--- src/rtl/sockit_input_conditioner.sv ---
`default_nettype none
// +--------------------------------------------------------------------------+
// | Module  : sockit_input_conditioner                                       |
// | Purpose : synchronise/debounce SW and KEY, make press pulses and a       |
// |           stretched active-low core reset from pushbutton 0.             |
// | Revision: 1.0  initial release                                           |
// +--------------------------------------------------------------------------+
module sockit_input_conditioner #(
  parameter int N_SW      = 18,
  parameter int N_PB      = 4,
  parameter int DB_CYCLES = 500000,
  parameter int RST_HOLD  = 1024,
  parameter int CNT_W     = 20
) (
  input  logic            CLOCK_50,
  input  logic            RESET,
  input  logic [N_SW-1:0] SW,
  input  logic [N_PB-1:0] KEY,
  output logic [N_SW-1:0] SW_DB,
  output logic [N_PB-1:0] PB_DB,
  output logic [N_PB-1:0] PB_PRESS,
  output logic            CORE_RESET_N
);

  localparam int              N_ALL     = N_SW + N_PB;
  localparam logic [CNT_W-1:0] DB_LAST   = CNT_W'(DB_CYCLES - 1);
  localparam logic [CNT_W-1:0] HOLD_LAST = CNT_W'(RST_HOLD - 1);
  localparam logic [CNT_W-1:0] CNT_ONE   = CNT_W'(1);

  localparam logic [0:0] ST_HOLD = 1'b0;
  localparam logic [0:0] ST_RUN  = 1'b1;

  if (DB_CYCLES < 2 || RST_HOLD < 1 ||
      CNT_W < $clog2(DB_CYCLES) || CNT_W < $clog2(RST_HOLD)) begin : g_cnt_w_check
    $error("sockit_input_conditioner: CNT_W too small or DB_CYCLES/RST_HOLD out of range");
  end

  logic [N_SW-1:0]  sw_s1_q, sw_s2_q;
  logic [N_PB-1:0]  key_s1_q, key_s2_q;
  logic [N_ALL-1:0] synced;
  logic [N_ALL-1:0] db_q, db_d;
  logic [CNT_W-1:0] cnt_q [N_ALL];
  logic [CNT_W-1:0] cnt_d [N_ALL];
  logic [N_PB-1:0]  press_q, press_d;
  logic [0:0]       state_q, state_d;
  logic [CNT_W-1:0] hcnt_q, hcnt_d;
  logic             core_reset_n;

  // Buttons become active-high only after the synchroniser.
  assign synced = {~key_s2_q, sw_s2_q};

  always_comb begin
    db_d = db_q;
    for (int i = 0; i < N_ALL; i++) begin
      cnt_d[i] = '0;
      if (synced[i] != db_q[i]) begin
        if (cnt_q[i] == DB_LAST) db_d[i] = synced[i];
        else                     cnt_d[i] = cnt_q[i] + CNT_ONE;
      end
    end
    press_d = db_d[N_ALL-1:N_SW] & ~db_q[N_ALL-1:N_SW];
  end

  always_comb begin
    state_d = state_q;
    hcnt_d  = hcnt_q;
    case (state_q)
      ST_HOLD: begin
        if (db_q[N_SW])               hcnt_d  = '0;
        else if (hcnt_q == HOLD_LAST) state_d = ST_RUN;
        else                          hcnt_d  = hcnt_q + CNT_ONE;
      end
      default: begin
        if (db_q[N_SW]) begin
          state_d = ST_HOLD;
          hcnt_d  = '0;
        end
      end
    endcase
  end

  always_comb begin
    core_reset_n = (state_q == ST_RUN);
  end

  always_ff @(posedge CLOCK_50) begin
    if (RESET) begin
      sw_s1_q  <= '0;
      sw_s2_q  <= '0;
      key_s1_q <= '1;
      key_s2_q <= '1;
      db_q     <= '0;
      press_q  <= '0;
      for (int i = 0; i < N_ALL; i++) cnt_q[i] <= '0;
      state_q  <= ST_HOLD;
      hcnt_q   <= '0;
    end else begin
      sw_s1_q  <= SW;
      sw_s2_q  <= sw_s1_q;
      key_s1_q <= KEY;
      key_s2_q <= key_s1_q;
      db_q     <= db_d;
      press_q  <= press_d;
      for (int i = 0; i < N_ALL; i++) cnt_q[i] <= cnt_d[i];
      state_q  <= state_d;
      hcnt_q   <= hcnt_d;
    end
  end

  assign SW_DB        = db_q[N_SW-1:0];
  assign PB_DB        = db_q[N_ALL-1:N_SW];
  assign PB_PRESS     = press_q;
  assign CORE_RESET_N = core_reset_n;

endmodule
`default_nettype wire

--- config.mk ---
export PLATFORM = asap7
export DESIGN_NAME = sockit_input_conditioner
export DESIGN_NICKNAME = d
export VERILOG_FILES = /design/src/rtl/sockit_input_conditioner.sv
export SDC_FILE = /design/constraint.sdc
export NUM_CORES = 1
export LEC_CHECK = 0
export BUFFER_PORTS_ARGS = -buffer_cell BUFx4_ASAP7_75t_R
export CAP_MARGIN = 25
export CORE_UTILIZATION = 35
export CORNER = WC
export CTS_CLUSTER_DIAMETER = 25
export DETAILED_ROUTE_END_ITERATION = 12
export GPL_ROUTABILITY_DRIVEN = 0
export PLACE_DENSITY = 0.59
export SETUP_SLACK_MARGIN = 5.0
export SYNTH_ARGS = -nofsm -noshare
export SYNTH_HDL_FRONTEND = slang
export SYNTH_SLANG_ARGS = --single-unit
--- constraint.sdc ---
# times in ps, capacitances in fF
create_clock -name CLOCK_50 -period 860 [get_ports CLOCK_50]
set_input_delay 86 -clock CLOCK_50 [delete_from_list [all_inputs] [get_ports CLOCK_50]]
set_output_delay 86 -clock CLOCK_50 [all_outputs]
set_load 0.5 [all_outputs]
==> impl_metrics.env, run 1 <==
export IMPL_run_status="completed"
export IMPL_finalHoldWorstSlack_ps=5.367
export IMPL_synth_comb_area_leader="simple AND/OR/NAND/NOR gates"
export IMPL_drtIter0Drc=437
export IMPL_critPathMaxFanout=9
export IMPL_cts_repair_timing_setup_buffer_count=0
export IMPL_final_max_slew_viol_count=0
export IMPL_synth_simple_area_share_pct=36.32
export IMPL_synthesis_nets=2385
export IMPL_tritoncts_clock_tree="done"
export IMPL_first_pass_grt_wire_length_um=8205
export IMPL_r2r_setup_slack_ps=296
export IMPL_area_delta_synth_final_pct=6.585
export IMPL_cts_sinks=531
export IMPL_slowest_delay_ps=121
export IMPL_register_area_sq_um=154.8
export IMPL_totalWireLength_um=4920
export IMPL_yosys_area_top_type="DFFHQNx1_ASAP7_75t_R"
export IMPL_clock_path_buffers=3
export IMPL_synth_xor_area_share_pct=6.053
export IMPL_totalPowerFinal_uw=1074
export IMPL_reg2regPathDepth=5
export IMPL_synth_adder_area_share_pct=0
export IMPL_synth_warnings=2
export IMPL_ctsResizeCount=0
export IMPL_synth_seq_area_share_pct=47.12
export IMPL_fp_dieH_um=32.64
export IMPL_timing_critical_path_buf_inv=0
export IMPL_fmax_ghz=1.772
export IMPL_worst_pin_slew_ps=222.2
export IMPL_sw_frac_of_total_pct=20.00
export IMPL_multi_input_area_sq_um=159.3
export IMPL_timing_critical_path_cells="OR5x1 > OR5x1 > OR5x1 > XOR2x2 > AND2x2"
export IMPL_detailed_place_hpwl_um=3344
export IMPL_setup_violations_final=0
export IMPL_vdd_ir_drop_max_v=0.001364
export IMPL_globalRouteTotalUtil_pct=5.389
export IMPL_drc=0
export IMPL_cp_top_family="simple AND/OR/NAND/NOR gates"
export IMPL_setup_worst_path_end="cnt_q[0][116]"
export IMPL_critical_path_most_common_cell="OR5x1_ASAP7_75t_R"
export IMPL_final_min_clock_period_ps=564.4
export IMPL_floorplan_initialDensity_pct=35.24
export IMPL_route_detailed_wl_per_inst_um=1.843
export IMPL_ys_async_sr_fraction_pct=0
export IMPL_post_route_cells_drive_above_1_share_pct=24.05
export IMPL_r2r_end="cnt_q[0][116]"
export IMPL_syn_area_sq_um=328.6
export IMPL_clkTransAtPathRegs_ps=23
export IMPL_fin_worst_skew_ps=19.26
export IMPL_critical_path_slowest_cell="OR5x1_ASAP7_75t_R"
export IMPL_startpoint="cnt_q[0][100]"
export IMPL_post_route_period_util_pct=65.63
export IMPL_rsz0062_at_grt="no"
export IMPL_grt_start_max_net_pins=40
export IMPL_critPathArrivalTime_ps=682
export IMPL_yosys_cell_types_count=30
export IMPL_cts_htree_levels=1
export IMPL_insertedDiodeCount=0
export IMPL_drtPass1Iterations=4
export IMPL_pwr_density_cell_nw_per_um2=3068
export IMPL_boundaryPins=51
export IMPL_fillCellCount=4153
export IMPL_first_global_vias=18480
export IMPL_synthCells=2361
export IMPL_synth_top_cell_area_share_pct=47.12
export IMPL_worst_hold_path_type="input port to flip-flop"
export IMPL_number_of_register_bits_inferred_by_synthesis=531
export IMPL_critical_path_depth=5
export IMPL_design_final_nets=2387
export IMPL_rows=113
export IMPL_power_frac_seq_pct=54.3
export IMPL_p_switching_uw=214.9
export IMPL_postPlaceCellArea_sq_um=333.0
export IMPL_detailroute_via_count=19260
export IMPL_worstSetupEndpointType="flip-flop"
export IMPL_p_clk_share_pct=43.8
export IMPL_power_share_combinational_pct=1.9
export IMPL_yosys_most_used_dff="DFFHQNx1_ASAP7_75t_R"
export IMPL_intPower_uw=855.0
export IMPL_cts_made_buffers=31
export IMPL_timing_max_slew_rel_slack_pct=30.57
export IMPL_leakage_uw=4.514
export IMPL_die_width_um=32.64
export IMPL_placement_io_buffers=50
export IMPL_design_area_sq_um=350.2
export IMPL_worst_ep_required_time_ps=978
export IMPL_hold_viol_final=0
export IMPL_path_class="flip-flop to flip-flop"
export IMPL_reg2reg_from="cnt_q[0][100]"
export IMPL_drv_max_cap_violation_count=0
export IMPL_yosys_top_cells_area="DFFHQNx1_ASAP7_75t_R, AND3x1_ASAP7_75t_R, NAND2x1_ASAP7_75t_R, XOR2x2_ASAP7_75t_R, OR3x1_ASAP7_75t_R"
export IMPL_worst_skew_pair_late_latency_ps=150
export IMPL_synth_compound_area_share_pct=6.119
export IMPL_grt_overflow=0
export IMPL_cts_root_buf="BUFx8_ASAP7_75t_R"
export IMPL_design_die_area_sq_um=1065
export IMPL_drt_antenna_violating_nets=0
export IMPL_setup_tns_final_ps=0
export IMPL_setup_worst_path_start_class="flip-flop"
export IMPL_coreArea_sq_um=932.5
export IMPL_viasPerCell=7.215
export IMPL_post_synth_cell_area_avg_sq_um=0.1392
## how the worst min path moves through the flow
stage                startpoint          end  slack [ps]  depth (start not counted)
finish                    RESET   sw_s2_q[2]           5                          2
global route             KEY[3]  key_s1_q[3]         0.3                          3
CTS                      SW[10]  sw_s1_q[10]         0.6                          3
detailed placement  key_s1_q[2]  key_s2_q[2]          68                          1
global placement    key_s1_q[2]  key_s2_q[2]          68                          1
floorplan           key_s1_q[0]  key_s2_q[0]          67                          1
## per-stage QoR
step,setup slack (ps),utilization (%),cells
6_report,295.6,37.56,2670
5_1_grt,280.9,37.56,2670
4_1_cts,294.4,37.53,2667
3_5_place_dp,298.9,35.71,2577
3_3_place_gp,303.2,35.71,2577
2_1_floorplan,332.0,-,2361
## state kept, by name (all words and copies together) (netlist names)
| name | flops |
|---|---|
| key_s2_q | 4 |
| sw_s1_q | 18 |
| key_s1_q | 4 |
| hcnt_q | 20 |
| sw_s2_q | 18 |
| PB_PRESS | 4 |
| db_q | 22 |
| CORE_RESET_N | 1 |
| cnt_q | 440 |
## power groups by stage
| stage | sequential (uW) | clock, uW | combinational, uW |
|---|---|---|---|
| floorplan | 602 | 0 | 15.8 |
| global placement | 603 | 0 | 18.9 |
| detailed placement | 603 | 0 | 19.0 |
| CTS | 583 | 480 | 21.1 |
| global route | 582 | 497 | 22.1 |
| finish | 583 | 471 | 20.9 |
## area by class of cell
cell class              count  area share, %
flip-flops and latches    531          44.21
clock buffers              49          3.884
well taps                 283          2.356
multi-input cells        1591          45.50
clock inverters             8         0.2789
repair buffers             88          2.261
inverters                 120          1.507
## Yosys cell counts, types with 10 or more instances
cell type and number:
AND2x2_ASAP7_75t_R 146, AND3x1_ASAP7_75t_R 323, AND4x1_ASAP7_75t_R 51, AND5x1_ASAP7_75t_R 17
AOI21x1_ASAP7_75t_R 10, BUFx2_ASAP7_75t_R 107, DFFHQNx1_ASAP7_75t_R 531, INVx1_ASAP7_75t_R 120
NAND2x1_ASAP7_75t_R 254, NOR2x1_ASAP7_75t_R 41, NOR3x1_ASAP7_75t_R 21, OA211x2_ASAP7_75t_R 45
OAI21x1_ASAP7_75t_R 108, OR2x2_ASAP7_75t_R 105, OR3x1_ASAP7_75t_R 168, OR4x1_ASAP7_75t_R 104
OR5x1_ASAP7_75t_R 53, XNOR2x2_ASAP7_75t_R 25, XOR2x2_ASAP7_75t_R 99
## per-layer routing
layer,wire length [um],GRT usage [%],vias to the layer above
M4,210,0.8837,84
M7,0,0,-
M5,100,0.9786,0
M2,2139,12.83,10550
M1,-,-,8139
M6,0,0,0
M3,2470,11.39,494
## cells in the final DEF, fill, tap and decap left out, drive strengths merged, types with 99 or more instances in the layout
cell,netlist,routed
AND2,146,146
AND3,325,325
BUF,119,137
DFFHQN,531,531
INV,120,127
NAND2,254,254
OAI21,108,108
OR2,107,107
OR3,168,168
OR4,106,106
XOR2,99,99
## cells by family after synthesis
logic type | count (synthesis)
DFF | 531
buffers and inverters | 239
and+or+nand+nor | 1293
AOI/OAI and AO/OA | 174
xor gates and xnor gates | 124
## what timing repair did
| action | CTS | global route |
|---|---|---|
| endpoints found under the hold margin | 22 | 3 |
| setup endpoints to repair | 0 | 0 |
| hold buffers | 33 | 3 |
Power figures use the tool's default switching activity.
==> run 2, diff against run 1 <==
--- a/config.mk
+++ b/config.mk
@@ -12,7 +12,7 @@
 export CTS_CLUSTER_DIAMETER = 25
 export DETAILED_ROUTE_END_ITERATION = 12
 export GPL_ROUTABILITY_DRIVEN = 0
-export PLACE_DENSITY = 0.59
+export PLACE_DENSITY = 0.61
 export SETUP_SLACK_MARGIN = 5.0
 export SYNTH_ARGS = -nofsm -noshare
 export SYNTH_HDL_FRONTEND = slang
==> constraint.sdc (replaced) <==
# times in ps, capacitances in fF
create_clock -name CLOCK_50 -period 470 [get_ports CLOCK_50]
set_input_delay 47 -clock CLOCK_50 [delete_from_list [all_inputs] [get_ports CLOCK_50]]
set_output_delay 47 -clock CLOCK_50 [all_outputs]
set_load 0.5 [all_outputs]
==> impl_metrics.env, run 2 (synthesis results as in run 1) <==
export IMPL_worst_hold_path_type="input port to flip-flop"
export IMPL_clkTransAtPathRegs_ps=24
export IMPL_post_route_cells_drive_above_1_share_pct=32.36
export IMPL_gr_usage_m3_pct=12.00
export IMPL_detailroute_via_count=20510
export IMPL_totalPowerFinal_uw=1879
export IMPL_first_pass_grt_wire_length_um=8625
export IMPL_biggestRegsByFlops="cnt_q x440, db_q x22, hcnt_q x20"
export IMPL_layout_commonest_cell="DFFHQNx1_ASAP7_75t_R"
export IMPL_multi_input_area_sq_um=160.4
export IMPL_route_detailed_wl_per_inst_um=1.718
export IMPL_grtUsagem2_pct=13.10
export IMPL_grt_busiest_layer="M2"
export IMPL_rows=113
export IMPL_clock_path_buffers=3
export IMPL_grt_overflow=0
export IMPL_detailed_place_hpwl_um=3593
export IMPL_mostFrequentLayoutCells="DFFHQNx1_ASAP7_75t_R, AND3x1_ASAP7_75t_R, BUFx2_ASAP7_75t_R"
export IMPL_setup_tns_final_ps=0
export IMPL_final_max_slew_viol_count=0
export IMPL_boundaryPins=51
export IMPL_insertedDiodeCount=0
export IMPL_postPlaceCellArea_sq_um=349.7
export IMPL_cts_root_buf="BUFx8_ASAP7_75t_R"
export IMPL_first_global_vias=20100
export IMPL_setup_worst_path_start_class="flip-flop"
export IMPL_drtIter0Drc=380
export IMPL_sw_frac_of_total_pct=20.35
export IMPL_design_final_nets=2658
export IMPL_fillCellCount=4200
export IMPL_layout_core_utilization_pct=39.65
export IMPL_path_class="flip-flop to flip-flop"
export IMPL_final_min_clock_period_ps=459.7
export IMPL_critPathArrivalTime_ps=582
export IMPL_drv_max_cap_violation_count=0
export IMPL_power_frac_seq_pct=56.6
export IMPL_fmax_ghz=2.175
export IMPL_dpl_worst_slack_ps=-7.167
export IMPL_timing_critical_path_buf_inv=1
export IMPL_area_delta_synth_final_pct=12.54
export IMPL_grt_start_max_net_pins=23
export IMPL_worst_skew_pair_late_latency_ps=147
export IMPL_setup_violations_final=0
export IMPL_critPathMaxFanout=6
export IMPL_pwr_density_cell_nw_per_um2=5081
export IMPL_cts_htree_levels=1
export IMPL_viasPerCell=6.973
export IMPL_drt_antenna_violating_nets=0
export IMPL_drtPass1Iterations=4
export IMPL_placement_io_buffers=50
export IMPL_leakage_uw=4.929
export IMPL_cp_top_family="simple AND/OR/NAND/NOR gates"
export IMPL_worst_pin_slew_ps=204.4
export IMPL_coreArea_sq_um=932.5
export IMPL_tritoncts_clock_tree="done"
export IMPL_globalRouteTotalUtil_pct=5.583
export IMPL_hold_viol_final=0
export IMPL_worstSetupEndpointType="flip-flop"
export IMPL_worst_ep_required_time_ps=592
export IMPL_fin_ws_ps=10.33
export IMPL_slowest_delay_ps=92
export IMPL_totalWireLength_um=5053
export IMPL_critical_path_most_common_cell="OR5x1_ASAP7_75t_R"
export IMPL_p_switching_uw=382.4
export IMPL_power_share_combinational_pct=2.4
export IMPL_fin_worst_skew_ps=15.99
export IMPL_floorplan_initialDensity_pct=35.24
export IMPL_p_clk_share_pct=40.9
export IMPL_design_die_area_sq_um=1065
export IMPL_cts_sinks=531
export IMPL_groute_layer_m4_usage_pct=0.9946
export IMPL_cts_made_buffers=31
export IMPL_largest_register_ffs=440
export IMPL_post_route_period_util_pct=97.80
export IMPL_timing_max_slew_rel_slack_pct=36.13
export IMPL_fp_dieH_um=32.64
export IMPL_registers_top_by_ff_count="cnt_q"
export IMPL_vdd_ir_drop_max_v=0.002822
export IMPL_drc=0
export IMPL_die_width_um=32.64
export IMPL_design_area_sq_um=369.8
export IMPL_rsz0062_at_grt="yes"
export IMPL_register_area_sq_um=154.8
export IMPL_timing_critical_path_cells="OR5x2 > OR5x1 > OR5x1 > BUFx6f > OAI21x1 > AND3x2"
export IMPL_run_status="completed"
export IMPL_critical_path_slowest_cell="OR5x1_ASAP7_75t_R"
export IMPL_intPower_uw=1492
-- run 2: cell count changes in the layout (fill, tap and decap cells not counted), moves of 2 or more --
| cell | delta |
|---|---|
| AND3x1_ASAP7_75t_R | -2 |
| BUFx6f_ASAP7_75t_R | +7 |
| AND4x2_ASAP7_75t_R | +2 |
| AND3x2_ASAP7_75t_R | +2 |
| BUFx10_ASAP7_75t_R | -4 |
| INVx6_ASAP7_75t_R | -2 |
| NOR3x2_ASAP7_75t_R | +7 |
| NOR3x1_ASAP7_75t_R | -7 |
| AND4x1_ASAP7_75t_R | -2 |
| BUFx4f_ASAP7_75t_R | +3 |
| BUFx24_ASAP7_75t_R | -4 |
| INVx3_ASAP7_75t_R | +2 |
| BUFx3_ASAP7_75t_R | +16 |
| BUFx2_ASAP7_75t_R | +254 |
-- run 2: metrics by stage --
stage                     instances  hold slack, ps
after detailed placement       2800           67.82
after global placement         2800           67.72
final                          2941           14.80
after CTS                      2925           1.204
after global routing           2941           7.972
after floorplan                2361           56.63
-- run 2: worst reg2reg max path, stage by stage (launching register included) --
cell	delay [ps]
DFFHQNx1_ASAP7_75t_R	81
OR5x2_ASAP7_75t_R	90
OR5x1_ASAP7_75t_R	74
OR5x1_ASAP7_75t_R	92
BUFx6f_ASAP7_75t_R	40
OAI21x1_ASAP7_75t_R	17
AND3x2_ASAP7_75t_R	43
-- run 2: what timing repair did --
action / in CTS / in global routing
setup endpoints to repair: 25 / 81
hold buffers: 67 / 0
endpoints found under the hold margin: 28 / 0
pin swaps: 6 / 10
resized for setup: 1 / 19
setup buffers: 1 / 16
-- run 2: routing by layer --
layer | part of all wire, % | routed length [um]
M4 | 4.1 | 207
M7 | 0 | 0
M3 | 51 | 2558
M5 | 2.0 | 103
M2 | 43 | 2183
M6 | 0 | 0
-- run 2: area by class of cell --
class                      instances  share of cell area (%)
clock buffer                      49                   3.178
tap                              283                   2.232
clock inverter                     8                  0.2326
sequential                       531                   41.87
inverter                         120                   1.427
multi-input combinational       1591                   43.38
timing repair buffer             359                   7.673
-- run 2: path summary, 6_finish.rpt --
kind                 from            to  slack (ps)  depth (start not counted)
min reg2reg    sw_s1_q[2]    sw_s2_q[2]          58                          1
max          cnt_q[0][63]  cnt_q[0][79]          10                          6
min                 RESET    sw_s2_q[2]          15                          4
max reg2reg  cnt_q[0][63]  cnt_q[0][79]          10                          6
-- run 2: power by group through the flow --
stage	clock network, uW	registers (uW)	logic (uW)
6_report	769	1060	45.8
2_1_floorplan	0	1100	26.6
4_1_cts	787	1060	45.1
3_5_place_dp	0	1100	37.6
5_1_grt	816	1060	48.4
3_3_place_gp	0	1100	37.2
==> run 3, diff against run 2 <==
--- a/config.mk
+++ b/config.mk
@@ -9,6 +9,7 @@
 export CAP_MARGIN = 25
 export CORE_UTILIZATION = 35
 export CORNER = WC
+export CTS_BUF_LIST = BUFx4_ASAP7_75t_R
 export CTS_CLUSTER_DIAMETER = 25
 export DETAILED_ROUTE_END_ITERATION = 12
 export GPL_ROUTABILITY_DRIVEN = 0
==> impl_metrics.env, run 3 (synthesis results as in run 1) <==
export IMPL_final_max_slew_viol_count=0
export IMPL_area_delta_synth_final_pct=13.90
export IMPL_path_class="flip-flop to flip-flop"
export IMPL_drtPass1Iterations=6
export IMPL_m4RoutedLength_um=285
export IMPL_tritoncts_clock_tree="done"
export IMPL_grt_overflow=0
export IMPL_postPlaceCellArea_sq_um=349.7
export IMPL_worst_hold_path_type="input port to flip-flop"
export IMPL_layout_commonest_cell="DFFHQNx1_ASAP7_75t_R"
export IMPL_cts_root_buf="BUFx4_ASAP7_75t_R"
export IMPL_first_global_vias=20810
export IMPL_coreArea_sq_um=932.5
export IMPL_timing_max_slew_rel_slack_pct=41.20
export IMPL_worst_skew_pair_late_latency_ps=161
export IMPL_instances_no_fill=3064
export IMPL_worst_ep_required_time_ps=610
export IMPL_r2r_setup_slack_ps=7
export IMPL_boundaryPins=51
export IMPL_clock_path_buffers=3
export IMPL_worstSetupEndpointType="flip-flop"
export IMPL_post_route_period_util_pct=98.60
export IMPL_worst_pin_slew_ps=188.2
export IMPL_drtIter0Drc=440
export IMPL_largest_register_ffs=440
export IMPL_setup_worst_path_start_class="flip-flop"
export IMPL_fp_dieH_um=32.64
export IMPL_insertedDiodeCount=0
export IMPL_hold_viol_final=0
export IMPL_first_pass_grt_wire_length_um=8913
export IMPL_registers_top_by_ff_count="cnt_q"
export IMPL_dp_cells=2800
export IMPL_drv_max_cap_violation_count=0
export IMPL_vdd_ir_drop_max_v=0.001851
export IMPL_critPathMaxFanout=6
export IMPL_cts_made_buffers=96
export IMPL_route_detailed_wl_per_inst_um=1.713
export IMPL_viasPerCell=6.891
export IMPL_drc=0
export IMPL_fmax_ghz=2.158
export IMPL_critPathArrivalTime_ps=603
export IMPL_drt_antenna_violating_nets=0
export IMPL_placement_io_buffers=50
export IMPL_leakage_uw=4.924
export IMPL_grt_start_max_net_pins=21
export IMPL_setup_violations_final=0
export IMPL_design_die_area_sq_um=1065
export IMPL_wl_m2_um=2211
export IMPL_clkTransAtPathRegs_ps=26
export IMPL_rows=113
export IMPL_cts_sinks=531
export IMPL_totalWireLength_um=5249
export IMPL_fin_worst_skew_ps=11.31
export IMPL_run_status="completed"
export IMPL_mostFrequentLayoutCells="DFFHQNx1_ASAP7_75t_R, AND3x1_ASAP7_75t_R, BUFx2_ASAP7_75t_R"
export IMPL_final_min_clock_period_ps=463.4
export IMPL_biggestRegsByFlops="cnt_q x440, db_q x22, hcnt_q x20"
export IMPL_design_area_sq_um=374.2
export IMPL_pwr_density_cell_nw_per_um2=5042
export IMPL_rsz0062_at_grt="yes"
export IMPL_cts_htree_levels=3
export IMPL_detailroute_via_count=21110
export IMPL_globalRouteTotalUtil_pct=5.880
export IMPL_design_final_nets=2747
export IMPL_wl_m3_um=2584
export IMPL_post_route_cells_drive_above_1_share_pct=35.38
export IMPL_finalHoldWorstSlack_ps=29.86
export IMPL_die_width_um=32.64
export IMPL_detailed_place_hpwl_um=3593
export IMPL_floorplan_initialDensity_pct=35.24
==> run 3: changes by cell type in the layout (fill, tap and decap cells not counted), moves of 3 or more <==
cell,before,now
BUFx16f_ASAP7_75t_R,28,0
BUFx2_ASAP7_75t_R,294,316
BUFx3_ASAP7_75t_R,16,10
BUFx4_ASAP7_75t_R,50,184
BUFx4f_ASAP7_75t_R,7,0
BUFx8_ASAP7_75t_R,3,0
INVx2_ASAP7_75t_R,0,21
INVx3_ASAP7_75t_R,7,2
==> run 3: cell type report <==
type                    count  area (sq um)
clock inverters            22         1.298
clock buffers             134         13.68
multi-input cells        1592         161.0
fillers                  4274         558.3
inverters                 120         5.278
well taps                 283         8.252
repair buffers            382         29.89
flip-flops and latches    531         154.8
==> run 3: power by group <==
group	internal (uW)	switching, uW
clock	404	372
sequential	1060	3.38
combinational	23.7	21.5
==> run 3: path summary, 6_finish.rpt <==
check | cells after the start | start | endpoint
max reg2reg | 6 | cnt_q[0][64] | cnt_q[0][78]
min | 6 | KEY[3] | key_s1_q[3]
max | 6 | cnt_q[0][64] | cnt_q[0][78]
min reg2reg | 1 | key_s1_q[3] | key_s2_q[3]
==> run 3: critical path, cell delays in order (launching register included) <==
cell and delay [ps]:
DFFHQNx1_ASAP7_75t_R 86, OR5x2_ASAP7_75t_R 92, OR5x1_ASAP7_75t_R 75, OR5x1_ASAP7_75t_R 93, BUFx6f_ASAP7_75t_R 40, OAI21x1_ASAP7_75t_R 17
OA211x2_ASAP7_75t_R 40
==> run 3: what timing repair did <==
item | 4_1_cts | 5_1_grt
setup buffers | 1 | 15
endpoints found under the hold margin | 43 | 3
gates cloned | 0 | 1
hold buffers | 90 | 1
resized for setup | 1 | 19
setup endpoints to repair | 12 | 85
pin swaps | 3 | 15
==> run 3: through the flow <==
| stage | util, % | TNS [ps] | total power (uW) | setup WS (ps) |
|---|---|---|---|---|
| 3_3_place_gp | 37.51 | -7.607 | 1137 | -3.889 |
| 6_report | 40.13 | 0 | 1887 | 6.593 |
| 2_1_floorplan | - | -870.4 | 1128 | -57.89 |
| 4_1_cts | 39.84 | 0 | 1906 | 5.093 |
| 5_1_grt | 40.13 | -20.57 | 1950 | -4.736 |
| 3_5_place_dp | 37.51 | -25.94 | 1138 | -7.167 |
==> run 3: per-layer routing <==
metal	vias up	global-route usage, %	share of wire (%)
M1	8887	-	-
M2	11470	13.20	42
M3	592	12.10	49
M4	168	1.749	5.4
M5	0	1.578	3.2
M6	0	0	0
M7	-	0	0
